## src/rtl/tile_drain_pkg.sv

```systemverilog
// Shared types and helpers for the tile out_c drain stage.
package tile_drain_pkg;

  localparam int unsigned IN_W  = 19;
  localparam int unsigned OUT_W = 8;

  typedef struct packed {
    logic [OUT_W-1:0] data;
    logic             prop;
    logic             last;
  } entry_t;

  // Clamp a signed partial sum into the signed OUT_W range.
  function automatic logic [OUT_W-1:0] sat_c(input logic signed [IN_W-1:0] c);
    logic signed [IN_W-1:0] sat_max;
    logic signed [IN_W-1:0] sat_min;
    sat_max = IN_W'((1 << (OUT_W - 1)) - 1);
    sat_min = IN_W'(-(1 << (OUT_W - 1)));
    if (c > sat_max) begin
      sat_c = sat_max[OUT_W-1:0];
    end else if (c < sat_min) begin
      sat_c = sat_min[OUT_W-1:0];
    end else begin
      sat_c = c[OUT_W-1:0];
    end
  endfunction

endpackage

```

## src/rtl/drain_fifo.sv

```systemverilog
// Small synchronous FIFO with a registered head; a push into an empty FIFO becomes
// visible at the head on the following cycle.
module drain_fifo #(
  parameter int unsigned Width = 10,
  parameter int unsigned Depth = 4
) (
  input  logic             clock,
  input  logic             reset,
  input  logic             push,
  input  logic [Width-1:0] push_data,
  input  logic             pop,
  output logic [Width-1:0] head,
  output logic             full,
  output logic             empty
);

  localparam int unsigned AddrW = (Depth > 1) ? $clog2(Depth) : 1;

  logic [Width-1:0] mem_q [Depth];
  logic [AddrW:0]   wr_ptr_q;
  logic [AddrW:0]   rd_ptr_q;
  logic             do_push;
  logic             do_pop;

  // The extra MSB on each pointer separates full from empty when the indices match.
  assign empty = (wr_ptr_q == rd_ptr_q);
  assign full  = (wr_ptr_q[AddrW] != rd_ptr_q[AddrW]) &&
                 (wr_ptr_q[AddrW-1:0] == rd_ptr_q[AddrW-1:0]);

  assign do_pop  = pop && !empty;
  assign do_push = push && (!full || do_pop);

  always_ff @(posedge clock) begin
    if (reset) begin
      wr_ptr_q <= '0;
      rd_ptr_q <= '0;
      for (int i = 0; i < Depth; i++) begin
        mem_q[i] <= '0;
      end
    end else begin
      if (do_push) begin
        mem_q[wr_ptr_q[AddrW-1:0]] <= push_data;
        wr_ptr_q                   <= wr_ptr_q + (AddrW + 1)'(1);
      end
      if (do_pop) begin
        rd_ptr_q <= rd_ptr_q + (AddrW + 1)'(1);
      end
    end
  end

  assign head = mem_q[rd_ptr_q[AddrW-1:0]];

endmodule

```

## src/rtl/tile_c_drain.sv

```systemverilog
// Drains the mesh tile's out_c stream: saturates, tags block boundaries and buffers beats
// behind a ready/valid port, counting beats lost while the buffer is full.
module tile_c_drain #(
  parameter int unsigned IN_W       = tile_drain_pkg::IN_W,
  parameter int unsigned OUT_W      = tile_drain_pkg::OUT_W,
  parameter int unsigned DEPTH      = 4,
  parameter int unsigned BLOCK_ROWS = 16
) (
  input  logic             clock,
  input  logic             reset,
  input  logic [IN_W-1:0]  io_in_c,
  input  logic             io_in_valid,
  input  logic             io_in_propagate,
  output logic             io_out_valid,
  input  logic             io_out_ready,
  output logic [OUT_W-1:0] io_out_data,
  output logic             io_out_prop,
  output logic             io_out_last,
  output logic             io_overflow,
  output logic [7:0]       io_drop_count
);

  import tile_drain_pkg::*;

  localparam int unsigned RowW = (BLOCK_ROWS > 1) ? $clog2(BLOCK_ROWS) : 1;

  entry_t          in_entry;
  entry_t          head_entry;
  logic            fifo_full;
  logic            fifo_empty;
  logic            push;
  logic            pop;
  logic            drop;
  logic            blk_last;
  logic [RowW-1:0] row_q;
  logic [RowW-1:0] row_d;
  logic [RowW-1:0] row_eff;
  logic            prev_prop_q;
  logic            overflow_q;
  logic [7:0]      drop_cnt_q;

  assign io_out_valid = !fifo_empty;
  assign pop          = io_out_valid && io_out_ready;
  assign push         = io_in_valid && (!fifo_full || pop);
  assign drop         = io_in_valid && fifo_full && !pop;

  // A propagate flip restarts the block, so the row is forced to 0 before the last test.
  always_comb begin
    row_eff  = (io_in_propagate != prev_prop_q) ? '0 : row_q;
    blk_last = (row_eff == RowW'(BLOCK_ROWS - 1));
    row_d    = row_q;
    if (io_in_valid) begin
      row_d = blk_last ? '0 : row_eff + RowW'(1);
    end
    in_entry.data = sat_c(io_in_c);
    in_entry.prop = io_in_propagate;
    in_entry.last = blk_last;
  end

  // Dropped beats still advance the row counter so alignment follows the tile.
  always_ff @(posedge clock) begin
    if (reset) begin
      row_q       <= '0;
      prev_prop_q <= 1'b0;
      overflow_q  <= 1'b0;
      drop_cnt_q  <= '0;
    end else begin
      row_q <= row_d;
      if (io_in_valid) begin
        prev_prop_q <= io_in_propagate;
      end
      if (drop) begin
        overflow_q <= 1'b1;
        if (drop_cnt_q != 8'hFF) begin
          drop_cnt_q <= drop_cnt_q + 8'd1;
        end
      end
    end
  end

  drain_fifo #(
    .Width ($bits(entry_t)),
    .Depth (DEPTH)
  ) u_fifo (
    .clock     (clock),
    .reset     (reset),
    .push      (push),
    .push_data (in_entry),
    .pop       (pop),
    .head      (head_entry),
    .full      (fifo_full),
    .empty     (fifo_empty)
  );

  assign io_out_data   = head_entry.data;
  assign io_out_prop   = head_entry.prop;
  assign io_out_last   = head_entry.last;
  assign io_overflow   = overflow_q;
  assign io_drop_count = drop_cnt_q;

endmodule

```

## config.mk

```make
export PLATFORM = ihp-sg13g2
export DESIGN_NAME = tile_c_drain
export DESIGN_NICKNAME = d
export VERILOG_FILES = /design/src/rtl/tile_drain_pkg.sv /design/src/rtl/drain_fifo.sv /design/src/rtl/tile_c_drain.sv
export SDC_FILE = /design/constraint.sdc
export NUM_CORES = 1
export LEC_CHECK = 0
export ABC_AREA = 1
export BUFFER_PORTS_ARGS = -buffer_cell sg13g2_buf_1
export CAP_MARGIN = 10
export CORE_ASPECT_RATIO = 1.4
export CORE_MARGIN = 20
export CORE_UTILIZATION = 45
export CTS_CLUSTER_DIAMETER = 60
export DETAILED_ROUTE_END_ITERATION = 12
export PLACE_DENSITY_LB_ADDON = 0.1
export SETUP_SLACK_MARGIN = 0.5
export SYNTH_ARGS = -nofsm -noshare
export SYNTH_HDL_FRONTEND = slang
export SYNTH_SLANG_ARGS = --single-unit
```

## constraint.sdc

```tcl
create_clock -name clock -period 1.2 [get_ports clock]
set_input_delay 0.12 -clock clock [delete_from_list [all_inputs] [get_ports clock]]
set_output_delay 0.12 -clock clock [all_outputs]
set_load 0.01 [all_outputs]
```

==> metrics.md, run 1 <==
| Metric | Value |
|---|---|
| Worst hold path type | `input port to flop` |
| Switch share | `18.53%` |
| Post-Syn Area | `5831 um2` |
| Crit Path Class | `flop to flop` |
| Antenna Nets Post-Route | `0` |
| Grt ovf | `0` |
| CP Cell Sequence | `xnor2_1, nand2_2, nor2_2, buf_1, buf_2, nor3_2, nand2_2, nand2_2, buf_4, buf_8, nand2_2, nand2_1` |
| Startpoint Class | `flop` |
| Synthesis-to-finish area growth | `48.88%` |
| Combinational fraction of design power | `11.4%` |
| Reg2reg setup slack | `0.02 ns` |
| Die area | `23800 um2` |
| TritonCTS buffer count | `17` |
| Tcrit/Tclk final | `98.32%` |
| Top cells by area, synth | `dfrbpq_1, nand2_1, a21oi_1` |
| Most frequent cells in the layout | `nand2_1, buf_1, tiehi` |
| CTS clock-pin slew for the worst setup and hold paths | `0.03 ns` |
| Worst slew pin tran | `between 0.2 and 0.3 ns` |
| Slew Limit Fails | `0` |
| Fin crit period | `roughly 1.2 ns` |
| Antenna violations before repair | `0` |
| Path depth of the worst reg2reg path | `12` |
| Post-synth cell types | `30` |
| Vias in the first global route | `3026` |
| Routed WL | `13030 um` |
| Cells after Synth | `390` |
| Max-fanout violation count | `1` |
| Largest net degree at the start of global routing | `17` |
| Hold Path End | `u_fifo.mem_q[1][9]$_SDFFCE_PN0P_` |
| RR Endpoint | `u_fifo.mem_q[3][8]$_DFFE_PP_` |
| CTS Buffer Depth | `2` |
| Outcome | `complete, but fails checks` |
| CP dominant cell by count | `nand2_2` |
| Clk network pwr share | `33.3%` |
| Crit path DAT | `1.40 ns` |
| Warnings, synthesis | `1` |
| Share of the synthesized area in the top cell type | `52.09%` |
| First-pass GRT wire length | `19630 um` |
| # fillers | `597` |
| Power Dens Cells | `606.1 nW/um2` |
| Overall Power | `roughly 0.0053 W` |
| Hold path startpoint | `io_in_c[18]` |
| Hold_ws | `0.03134 ns` |
| Drt wl/cell | `~22 um` |
| Root buf cell | `buf_4` |
| Drt initial violations | `about 130` |
| Area occupied by registers | `3070 um2` |
| H-tree depth | `4` |
| CP Data Required Time | `roughly 1.4 ns` |
| CTS tree | `done` |
| Post-synthesis sequential area ratio | `a little over half` |
| Metal2 Usage GRT | `22.18%` |
| Share of cells above drive strength 1 | `31.19%` |
| Via-per-instance ratio | `5.210` |
| Most common cell after layout, fill and taps aside | `nand2_1` |
| Maximum VDD drop | `between 0.005 and 0.006 V` |
| Metal3 GRT Util | `9.479%` |
| Drt drc | `0` |
| Worst hold stages | `3` |
| Die width | `136.2 um` |
| RD Place Congestion | `0.4881` |
| Core ar. | `12340 um2` |
| Std cell rows | `34` |
| Latest clock arrival within the worst-skew pair | `0.33 ns` |
| GR Metal4 Demand/Resource | `0.01914%` |
| PortBufs | `43` |
| Slew headroom | `between 80% and 90%` |
| Multi-input gate area | `2801 um2` |
| Sequential share of power | `~55%` |
| Setup violators final | `0` |
| #FFs+latches synth | `just over 60` |
| Power Internal | `0.004286 W` |
| Crit path buffers/inverters | `4` |
| Mean post-synth cell area | `about 15 um2` |
| Max stage delay on crit path | `approximately 0.19 ns` |
| Leakage power | `293.5 nW` |
| Ant diodes | `0` |
| Initial core utilization | `47.26%` |
| Critical path endpoint category | `flop` |
| CP max FO | `8` |
| Ports | `44` |
| Net Sw Power | `0.0009751 W` |
| Achievable Freq | `roughly 850 MHz` |
| Delay-heaviest family, CP | `simple AND/OR/NAND/NOR gates` |
| Clock Skews | `0.003194 ns` |
| Crit-path slowest cell | `dfrbpq_2` |
| GRT Resource Usage Total | `7.602%` |
| Sink Count | `62` |
| Failing checks | `fanout limit` |
| Max_cap viols | `0` |
| Busiest grt layer | `Metal2` |
| Leading area contributor after synthesis | `dfrbpq_1` |
| R2r startpoint | `u_fifo.wr_ptr_q[0]$_SDFFE_PP0P_` |
| DR vias | `roughly 3200` |
| Top FF cell, synth | `dfrbpq_1` |
| Die Y | `174.7 um` |
| NumNets Final | `618` |
| Hpwl dp | `about 9300 um` |
| RSZ-0062 raised after global routing | `yes` |
| Tap cells | `0` |
| Fin. Hold Viols | `0` |
| Final core occ | `70.37%` |
| DR pass1 iterations | `4` |
| Setup TNS | `0 ns` |
-- power by group through the flow --
stage / Combinational, W / Clock, W / Sequential [W]
detailed placement: 0.000364 / 0 / 0.00293
finish: 0.000600 / 0.00175 / 0.00291
floorplan: 0.000208 / 0 / 0.00292
CTS: 0.000519 / 0.00177 / 0.00291
global route: 0.000649 / 0.00188 / 0.00291
global placement: 0.000360 / 0 / 0.00292
-- registers in the layout, indices dropped and copies added, names as in the netlist, named ones only --
signal           flops
io_drop_count        8
io_overflow          1
prev_prop_q          1
row_q                4
u_fifo.mem_q        40
u_fifo.rd_ptr_q      3
u_fifo.wr_ptr_q      3
-- metrics by stage --
stage	cells	instance area (um2)	worst slack, ns
after floorplan	451	6291	0.1757
after global placement	521	6875	0.02603
after detailed placement	521	6875	-0.003908
after CTS	589	8183	0.03317
after global routing	606	8682	-0.07511
final	606	8682	0.02014
-- kinds of logic (layout without fill, tap and decap cells) --
group,Yosys count,count (layout),share of synthesized area (%)
simple gates,217,217,30.80
compound gates,65,65,10.57
flops,62,62,52.09
buf+inv,36,191,4.170
xor+xnor,9,9,2.240
other cells,1,62,0.1245
-- Yosys cell counts, types with 4 or more instances --
master / instances
o21ai_1: 12
inv_1: 18
dfrbpq_1: 62
a21oi_1: 41
nor2_1: 17
inv_2: 4
a22oi_1: 10
nand2_1: 124
nand3_1: 39
buf_1: 10
nand4_1: 4
nor3_1: 4
nand2_2: 8
nor2_2: 10
xnor2_1: 8
-- area by class of cell --
type | instances | share of cell area, %
flip-flops and latches | 62 | 35.36
multi-input cells | 291 | 32.27
repair buffers | 137 | 19.46
clock buffers | 29 | 5.517
tie cells | 62 | 5.183
inverters | 23 | 2.090
clock inverters | 2 | 0.1254
-- per-layer routing --
layer / vias to the layer above / wire length (um)
Metal1: 1701 / -
Metal2: 1376 / 8217
Metal3: 80 / 4365
Metal4: 0 / 448
Metal5: - / 0
-- worst max path at each step --
stage | end | cells after the start | start | slack, ns
after floorplan | io_drop_count[0]$_SDFFE_PP0P_ | 7 | u_fifo.wr_ptr_q[1]$_SDFFE_PP0P_ | 0.18
after global placement | u_fifo.mem_q[0][9]$_SDFFCE_PN0P_ | 9 | u_fifo.wr_ptr_q[1]$_SDFFE_PP0P_ | 0.03
after detailed placement | u_fifo.mem_q[0][7]$_SDFFCE_PN0P_ | 9 | u_fifo.rd_ptr_q[2]$_SDFFE_PP0P_ | -0.004
after CTS | io_out_prop | 5 | flop | 0.03
after global routing | u_fifo.mem_q[3][4]$_DFFE_PP_ | 12 | u_fifo.wr_ptr_q[0]$_SDFFE_PP0P_ | -0.08
final | u_fifo.mem_q[3][8]$_DFFE_PP_ | 12 | u_fifo.wr_ptr_q[0]$_SDFFE_PP0P_ | 0.02
-- worst register-to-register path: cells and delay by family, from the launching register on --
kind	cells	stage delay, ns
flops	1	0.19
buf+inv	4	0.34
simple gates	7	0.43
xor+xnor	1	0.12
-- timing repair --
item,CTS,global route
hold buffers,0,0
pin swaps,38,28
endpoints found under the setup margin,80,80
cloned,0,0
setup buffers,37,17
resized for setup,115,52
Note: power is estimated with default switching activity, not from simulation.
==> run 2, diff against run 1 <==
--- a/config.mk
+++ b/config.mk
@@ -8,6 +8,8 @@
 export ABC_AREA = 1
 export BUFFER_PORTS_ARGS = -buffer_cell sg13g2_buf_1
 export CAP_MARGIN = 10
+export CELL_PAD_IN_SITES_DETAIL_PLACEMENT = 0
+export CELL_PAD_IN_SITES_GLOBAL_PLACEMENT = 1
 export CORE_ASPECT_RATIO = 1.4
 export CORE_MARGIN = 20
 export CORE_UTILIZATION = 45
==> run 2 against run 1 <==
Effect of this change: the flow still finishes with violations (fanout limit); via count decreased by 1.2%; utilization rose by 0.28 points; setup slack better by 0.019 ns; worst hold slack better by 0.0023 ns; cell count fell by 1.5%; clock-buffer cell count stayed put; routed wire length grew 3.8%; global-route usage rose by 0.27 points; combinational power up 2%; first-iteration DRC count increased by 44%; sequential share of layout area is 0.16 points lower; critical path depth is 2 lower; critical endpoint is now io_drop_count[1]$_SDFFE_PP0P_; largest cell class unchanged; largest power group unchanged.
==> metrics.md, run 2 (synthesized netlist as in run 1, its figures left out) <==
| Metric | Value |
|---|---|
| Outcome | `complete, but fails checks` |
| Failing checks | `fanout limit` |
| Worst hold path type | `input port to flop` |
| Worst slew pin tran | `between 0.2 and 0.3 ns` |
| Startpoint Class | `flop` |
| Largest net degree at the start of global routing | `17` |
| RD Place Congestion | `0.4991` |
| Critical path endpoint category | `flop` |
| Slew Limit Fails | `0` |
| Initial core utilization | `47.26%` |
| Most common cell after layout, fill and taps aside | `buf_1` |
| Achievable Freq | `861.6 MHz` |
| Hold path startpoint | `io_in_propagate` |
| Grt ovf | `0` |
| Fin. Hold Viols | `0` |
| Tap cells | `0` |
| CTS tree | `done` |
| RSZ-0062 raised after global routing | `yes` |
| GRT Resource Usage Total | `7.872%` |
| Maximum VDD drop | `0.007121 V` |
| Cell Area, Placed | `6815 um2` |
| Max reg flops | `40` |
| Antenna violations before repair | `0` |
| Ant diodes | `0` |
| Leakage power | `286.6 nW` |
| Crit-path slowest cell | `dfrbpq_2` |
| Die area | `23800 um2` |
| TritonCTS buffer count | `17` |
| Power Dens Cells | `605.1 nW/um2` |
| Metal2 Usage GRT | `21.95%` |
| Core ar. | `between 10000 and 15000 um2` |
| CP dominant cell by count | `buf_1` |
| Crit path DAT | `1.38 ns` |
| Vias in the first global route | `3218` |
| Metal3 GRT Util | `between 10 and 15%` |
| DR vias | `between 3000 and 4000` |
| CP Data Required Time | `1.42 ns` |
| Slew headroom | `about nine tenths` |
| Antenna Nets Post-Route | `0` |
| Final core occ | `a little over two thirds` |
| Hold_ws | `0.03364 ns` |
| Setup TNS | `0 ns` |
| # fillers | `615` |
| Final Cell Area | `8716 um2` |
| Max stage delay on crit path | `0.19 ns` |
| Drt wl/cell | `between 20 and 25 um` |
| Drt initial violations | `181` |
| Fin crit period | `1.161 ns` |
| Root buf cell | `buf_4` |
| Latest clock arrival within the worst-skew pair | `between 0.3 and 0.4 ns` |
| Tcrit/Tclk final | `96.72%` |
| Die Y | `between 150 and 200 um` |
| Hpwl dp | `roughly 9300 um` |
| Drt drc | `0` |
| H-tree depth | `4` |
| First-pass GRT wire length | `20340 um` |
| Max_cap viols | `0` |
| CTS clock-pin slew for the worst setup and hold paths | `~0.030 ns` |
| Share of cells above drive strength 1 | `35.34%` |
| Clock Skews | `0.005041 ns` |
| Ports | `44` |
| NumNets Final | `~610` |
| Reg with most FFs | `u_fifo.mem_q` |
| CTS Buffer Depth | `2` |
| Std cell rows | `34` |
| CP max FO | `6` |
| Sink Count | `between 60 and 70` |
| Crit Path Class | `flop to flop` |
| Busiest grt layer | `Metal2` |
| GR Metal4 Demand/Resource | `less than 1%` |
| CP startpoint | `u_fifo.rd_ptr_q[0]$_SDFFE_PP0P_` |
| Most frequent cells in the layout | `buf_1, nand2_1, nand2_2, tiehi, dfrbpq_1` |
| Max-fanout violation count | `1` |
| CP Cell Sequence | `xnor2_1, nand2_2, buf_1, buf_1, nor3_2, buf_1, nand2b_2, nand2_2, nor2_2, nor2_2` |
| R2r startpoint | `u_fifo.rd_ptr_q[0]$_SDFFE_PP0P_` |
| Die width | `136.2 um` |
| Synthesis-to-finish area growth | `49.47%` |
| PortBufs | `43` |
| Overall Power | `0.005274 W` |
| DR pass1 iterations | `4` |
| Routed WL | `about 14000 um` |
| Setup violators final | `0` |
| Via-per-instance ratio | `5.223` |
[run 2: cell types whose count changed in the layout (fill, tap and decap cells not counted), sizes merged]
cell / change
buf: -9
[run 2: routing by layer]
layer	share of wire, %	up-vias	wire (um)
Metal5	0	-	0
Metal4	3.4	0	463
Metal3	35	67	4667
Metal2	62	1366	8393
Metal1	-	1685	-
[run 2: critical path, delay by kind of cell (launching register included)]
family,cells,cell delay [ns]
XOR/XNOR,1,0.10
flip-flops,1,0.19
AND/OR/NAND/NOR,6,0.50
buffers and inverters,3,0.26
[run 2: power by group]
part	internal (W)	switching [W]	total (W)
logic	0.000294	0.000321	0.000614
registers	0.00288	0.0000307	0.00291
clock network	0.00112	0.000631	0.00175
[run 2: per-stage QoR]
step | worst slack (ns) | instances
final | 0.03937 | 597
after global routing | -0.03522 | 597
after CTS | 0.04372 | 587
after detailed placement | -0.01003 | 518
after global placement | -0.001667 | 518
after floorplan | 0.1757 | 451
[run 2: final timing paths]
| path | endpoint | slack (ns) | depth (start not counted) |
|---|---|---|---|
| hold / removal | u_fifo.mem_q[0][1]$_SDFFCE_PN0P_ | 0.03 | 3 |
| hold reg to reg | row_q[2]$_SDFFE_PP0P_ | 0.28 | 1 |
| setup / recovery | io_drop_count[1]$_SDFFE_PP0P_ | 0.04 | 10 |
| setup reg to reg | io_drop_count[1]$_SDFFE_PP0P_ | 0.04 | 10 |
[run 2: timing repair]
item	4_1_cts	5_1_grt
setup endpoints to repair	80	80
gates resized for setup	128	67
setup buffers	38	10
pin swaps	51	39
hold buffers	0	0
[run 2: layout make-up]
cell class	instances	area [um2]	share of cell area, %
tie	62	450.0	5.162
clock buffer	29	479.0	5.495
clock inverter	2	10.89	0.1249
timing repair buffer	128	1624	18.63
multi-input combinational	291	2901	33.28
sequential	62	3068	35.20
inverter	23	183.3	2.102
==> run 3, diff against run 2 <==
--- a/config.mk
+++ b/config.mk
@@ -16,6 +16,7 @@
 export CTS_CLUSTER_DIAMETER = 60
 export DETAILED_ROUTE_END_ITERATION = 12
 export PLACE_DENSITY_LB_ADDON = 0.1
+export REMOVE_ABC_BUFFERS = 1
 export SETUP_SLACK_MARGIN = 0.5
 export SYNTH_ARGS = -nofsm -noshare
 export SYNTH_HDL_FRONTEND = slang
==> run 3 against run 2 <==
Effect of this change: non-clock buffer count increased by 14; cell count increased by 0.34%; clock-buffer cell count decreased by 12; the run still ends with fanout limit unresolved; highest routed layer unchanged; critical path depth unchanged; clock skew decreased by 0.0011 ns; largest cell class unchanged.
==> metrics.md, run 3 (synthesized netlist as in run 1, its figures left out) <==
| Metric | Value |
|---|---|
| DR vias | `3218` |
| Max-fanout violation count | `1` |
| Synthesis-to-finish area growth | `50.84%` |
| RSZ-0062 raised after global routing | `yes` |
| NumNets Final | `623` |
| Most frequent cells in the layout | `nand2_1, buf_1, tiehi` |
| Vias in the first global route | `3134` |
| Most common cell after layout, fill and taps aside | `nand2_1` |
| Initial core utilization | `47.26%` |
| Die Y | `174.7 um` |
| Setup TNS | `0 ns` |
| Fin. Hold Viols | `0` |
| Max stage delay on crit path | `0.22 ns` |
| H-tree depth | `4` |
| Fin crit period | `1.175 ns` |
| Achievable Freq | `851.0 MHz` |
| TritonCTS buffer count | `17` |
| Worst slew pin tran | `~0.21 ns` |
| Ports | `44` |
| Core ar. | `12340 um2` |
| Worst hold path type | `input port to flop` |
| GR Metal4 Demand/Resource | `0.05741%` |
| Tap cells | `0` |
| Reg2reg setup slack | `~0.025 ns` |
| Tcrit/Tclk final | `97.92%` |
| Outcome | `complete, but fails checks` |
| CP max FO | `7` |
| CTS tree | `done` |
| Hpwl dp | `9305 um` |
| Die width | `136.2 um` |
| Drt wl/cell | `22.87 um` |
| CP startpoint | `u_fifo.rd_ptr_q[2]$_SDFFE_PP0P_` |
| Max_cap viols | `0` |
| Slew Limit Fails | `0` |
| Startpoint Class | `flop` |
| Antenna violations before repair | `0` |
| Drt drc | `0` |
| Slew headroom | `approximately nine tenths` |
| Critical path endpoint category | `flop` |
| DR pass1 iterations | `5` |
| Clock Skews | `0.003975 ns` |
| GRT Resource Usage Total | `7.837%` |
| Largest net degree at the start of global routing | `17` |
| PortBufs | `43` |
| Path depth of the worst reg2reg path | `10` |
| Std cell rows | `34` |
| Maximum VDD drop | `0.01696 V` |
| CP Data Required Time | `1.41 ns` |
| WL Metal3 | `5035 um` |
| Metal2 Routed Length | `8119 um` |
| First-pass GRT wire length | `~20000 um` |
| Power Dens Cells | `between 500 and 600 nW/um2` |
| Root buf cell | `buf_4` |
| Leakage power | `290.7 nW` |
| CP Cell Sequence | `nand2_2, nand3_1, nor2_2, nor3_2, buf_1, nand2_2, buf_8, nor2_2, nand2_1, nand2_1` |
| Reg with most FFs | `u_fifo.mem_q` |
| Share of cells above drive strength 1 | `35.56%` |
| Crit-path slowest cell | `dfrbpq_2` |
| RD Place Congestion | `0.4825` |
| Max reg flops | `40` |
| Setup violators final | `0` |
| End point of the critical path | `u_fifo.mem_q[2][7]$_SDFFCE_PN0P_` |
| Routed WL | `roughly 14000 um` |
| Area occupied by registers | `3065 um2` |
| Cell Area, Placed | `6898 um2` |
| Hold path startpoint | `reset` |
| Wire length on Metal4 | `about 550 um` |
| CTS Buffer Depth | `2` |
| Metal3 GRT Util | `10.55%` |
| Busiest grt layer | `Metal2` |
| Crit path DAT | `1.39 ns` |
| Ant diodes | `0` |
| Grt ovf | `0` |
| CTS clock-pin slew for the worst setup and hold paths | `0.03 ns` |
| RR Endpoint | `u_fifo.mem_q[2][7]$_SDFFCE_PN0P_` |
| Drt initial violations | `165` |
| Crit Path Class | `flop to flop` |
| Sink Count | `62` |
| Failing checks | `fanout limit` |
| Metal2 Usage GRT | `21.85%` |
| Multi-input gate area | `2865 um2` |
| Antenna Nets Post-Route | `0` |
| R2r startpoint | `u_fifo.rd_ptr_q[2]$_SDFFE_PP0P_` |
| # fillers | `around 580` |
| Via-per-instance ratio | `5.372` |
| Die area | `23800 um2` |
| Latest clock arrival within the worst-skew pair | `~0.33 ns` |
| CTS Hold Bufs | `0` |
| Final Cell Area | `8796 um2` |
-- run 3: cell types whose count changed in the layout (fill, tap and decap cells not counted), sizes merged --
cell / before / now
buf: 157 / 159
-- run 3: repair_timing --
action,in CTS,in global routing
endpoints found under the hold margin,0,0
pin swaps,42,31
setup buffers,36,15
setup endpoints to repair,80,82
resized for setup,130,63
-- run 3: worst min-delay path by stage --
stage | endpoint | slack, ns | cells after the start
final | u_fifo.wr_ptr_q[0]$_SDFFE_PP0P_ | 0.04 | 2
after global placement | row_q[2]$_SDFFE_PP0P_ | 0.26 | 1
after floorplan | io_drop_count[2]$_SDFFE_PP0P_ | 0.17 | 1
after global routing | u_fifo.mem_q[1][9]$_SDFFCE_PN0P_ | 0.02 | 3
after CTS | u_fifo.mem_q[1][9]$_SDFFCE_PN0P_ | 0.02 | 3
after detailed placement | u_fifo.mem_q[3][0]$_DFFE_PP_ | 0.28 | 2
-- run 3: stage by stage --
step | cells | utilization, % | total power [W] | worst slack, ns | hold slack, ns
2_1_floorplan | 438 | - | 0.003108 | -0.001687 | 0.1727
3_3_place_gp | 529 | 55.91 | 0.003279 | -0.06512 | 0.2607
3_5_place_dp | 529 | 55.91 | 0.003284 | -0.07771 | 0.2806
4_1_cts | 584 | 66.51 | 0.005058 | 0.05942 | 0.01529
5_1_grt | 599 | 71.29 | 0.005353 | -0.06530 | 0.02452
6_report | 599 | 71.29 | 0.005179 | 0.02494 | 0.03802
-- run 3: power by group --
group          switching, W  internal (W)  total, W
Clock              0.000589       0.00101   0.00160
Sequential        0.0000284       0.00288   0.00291
Combinational      0.000341      0.000335  0.000675
-- run 3: cell type report --
cell class	instances	share of cell area, %
clock buffer	17	4.455
multi-input combinational	291	32.57
timing repair buffer	142	20.81
tie	62	5.116
sequential	62	34.84
inverter	23	2.083
clock inverter	2	0.1238
-- run 3: critical path: cells and delay by family, from the launching register on --
kind                   cells  cell delay [ns]
buffers and inverters      2             0.20
and+or+nand+nor            8             0.63
DFF                        1             0.22
-- run 3: per-layer routing --
metal | share of wire [%] | vias to the layer above
Metal1 | - | 1696
Metal2 | 59 | 1430
Metal3 | 37 | 92
Metal4 | 4.0 | 0
Metal5 | 0 | -
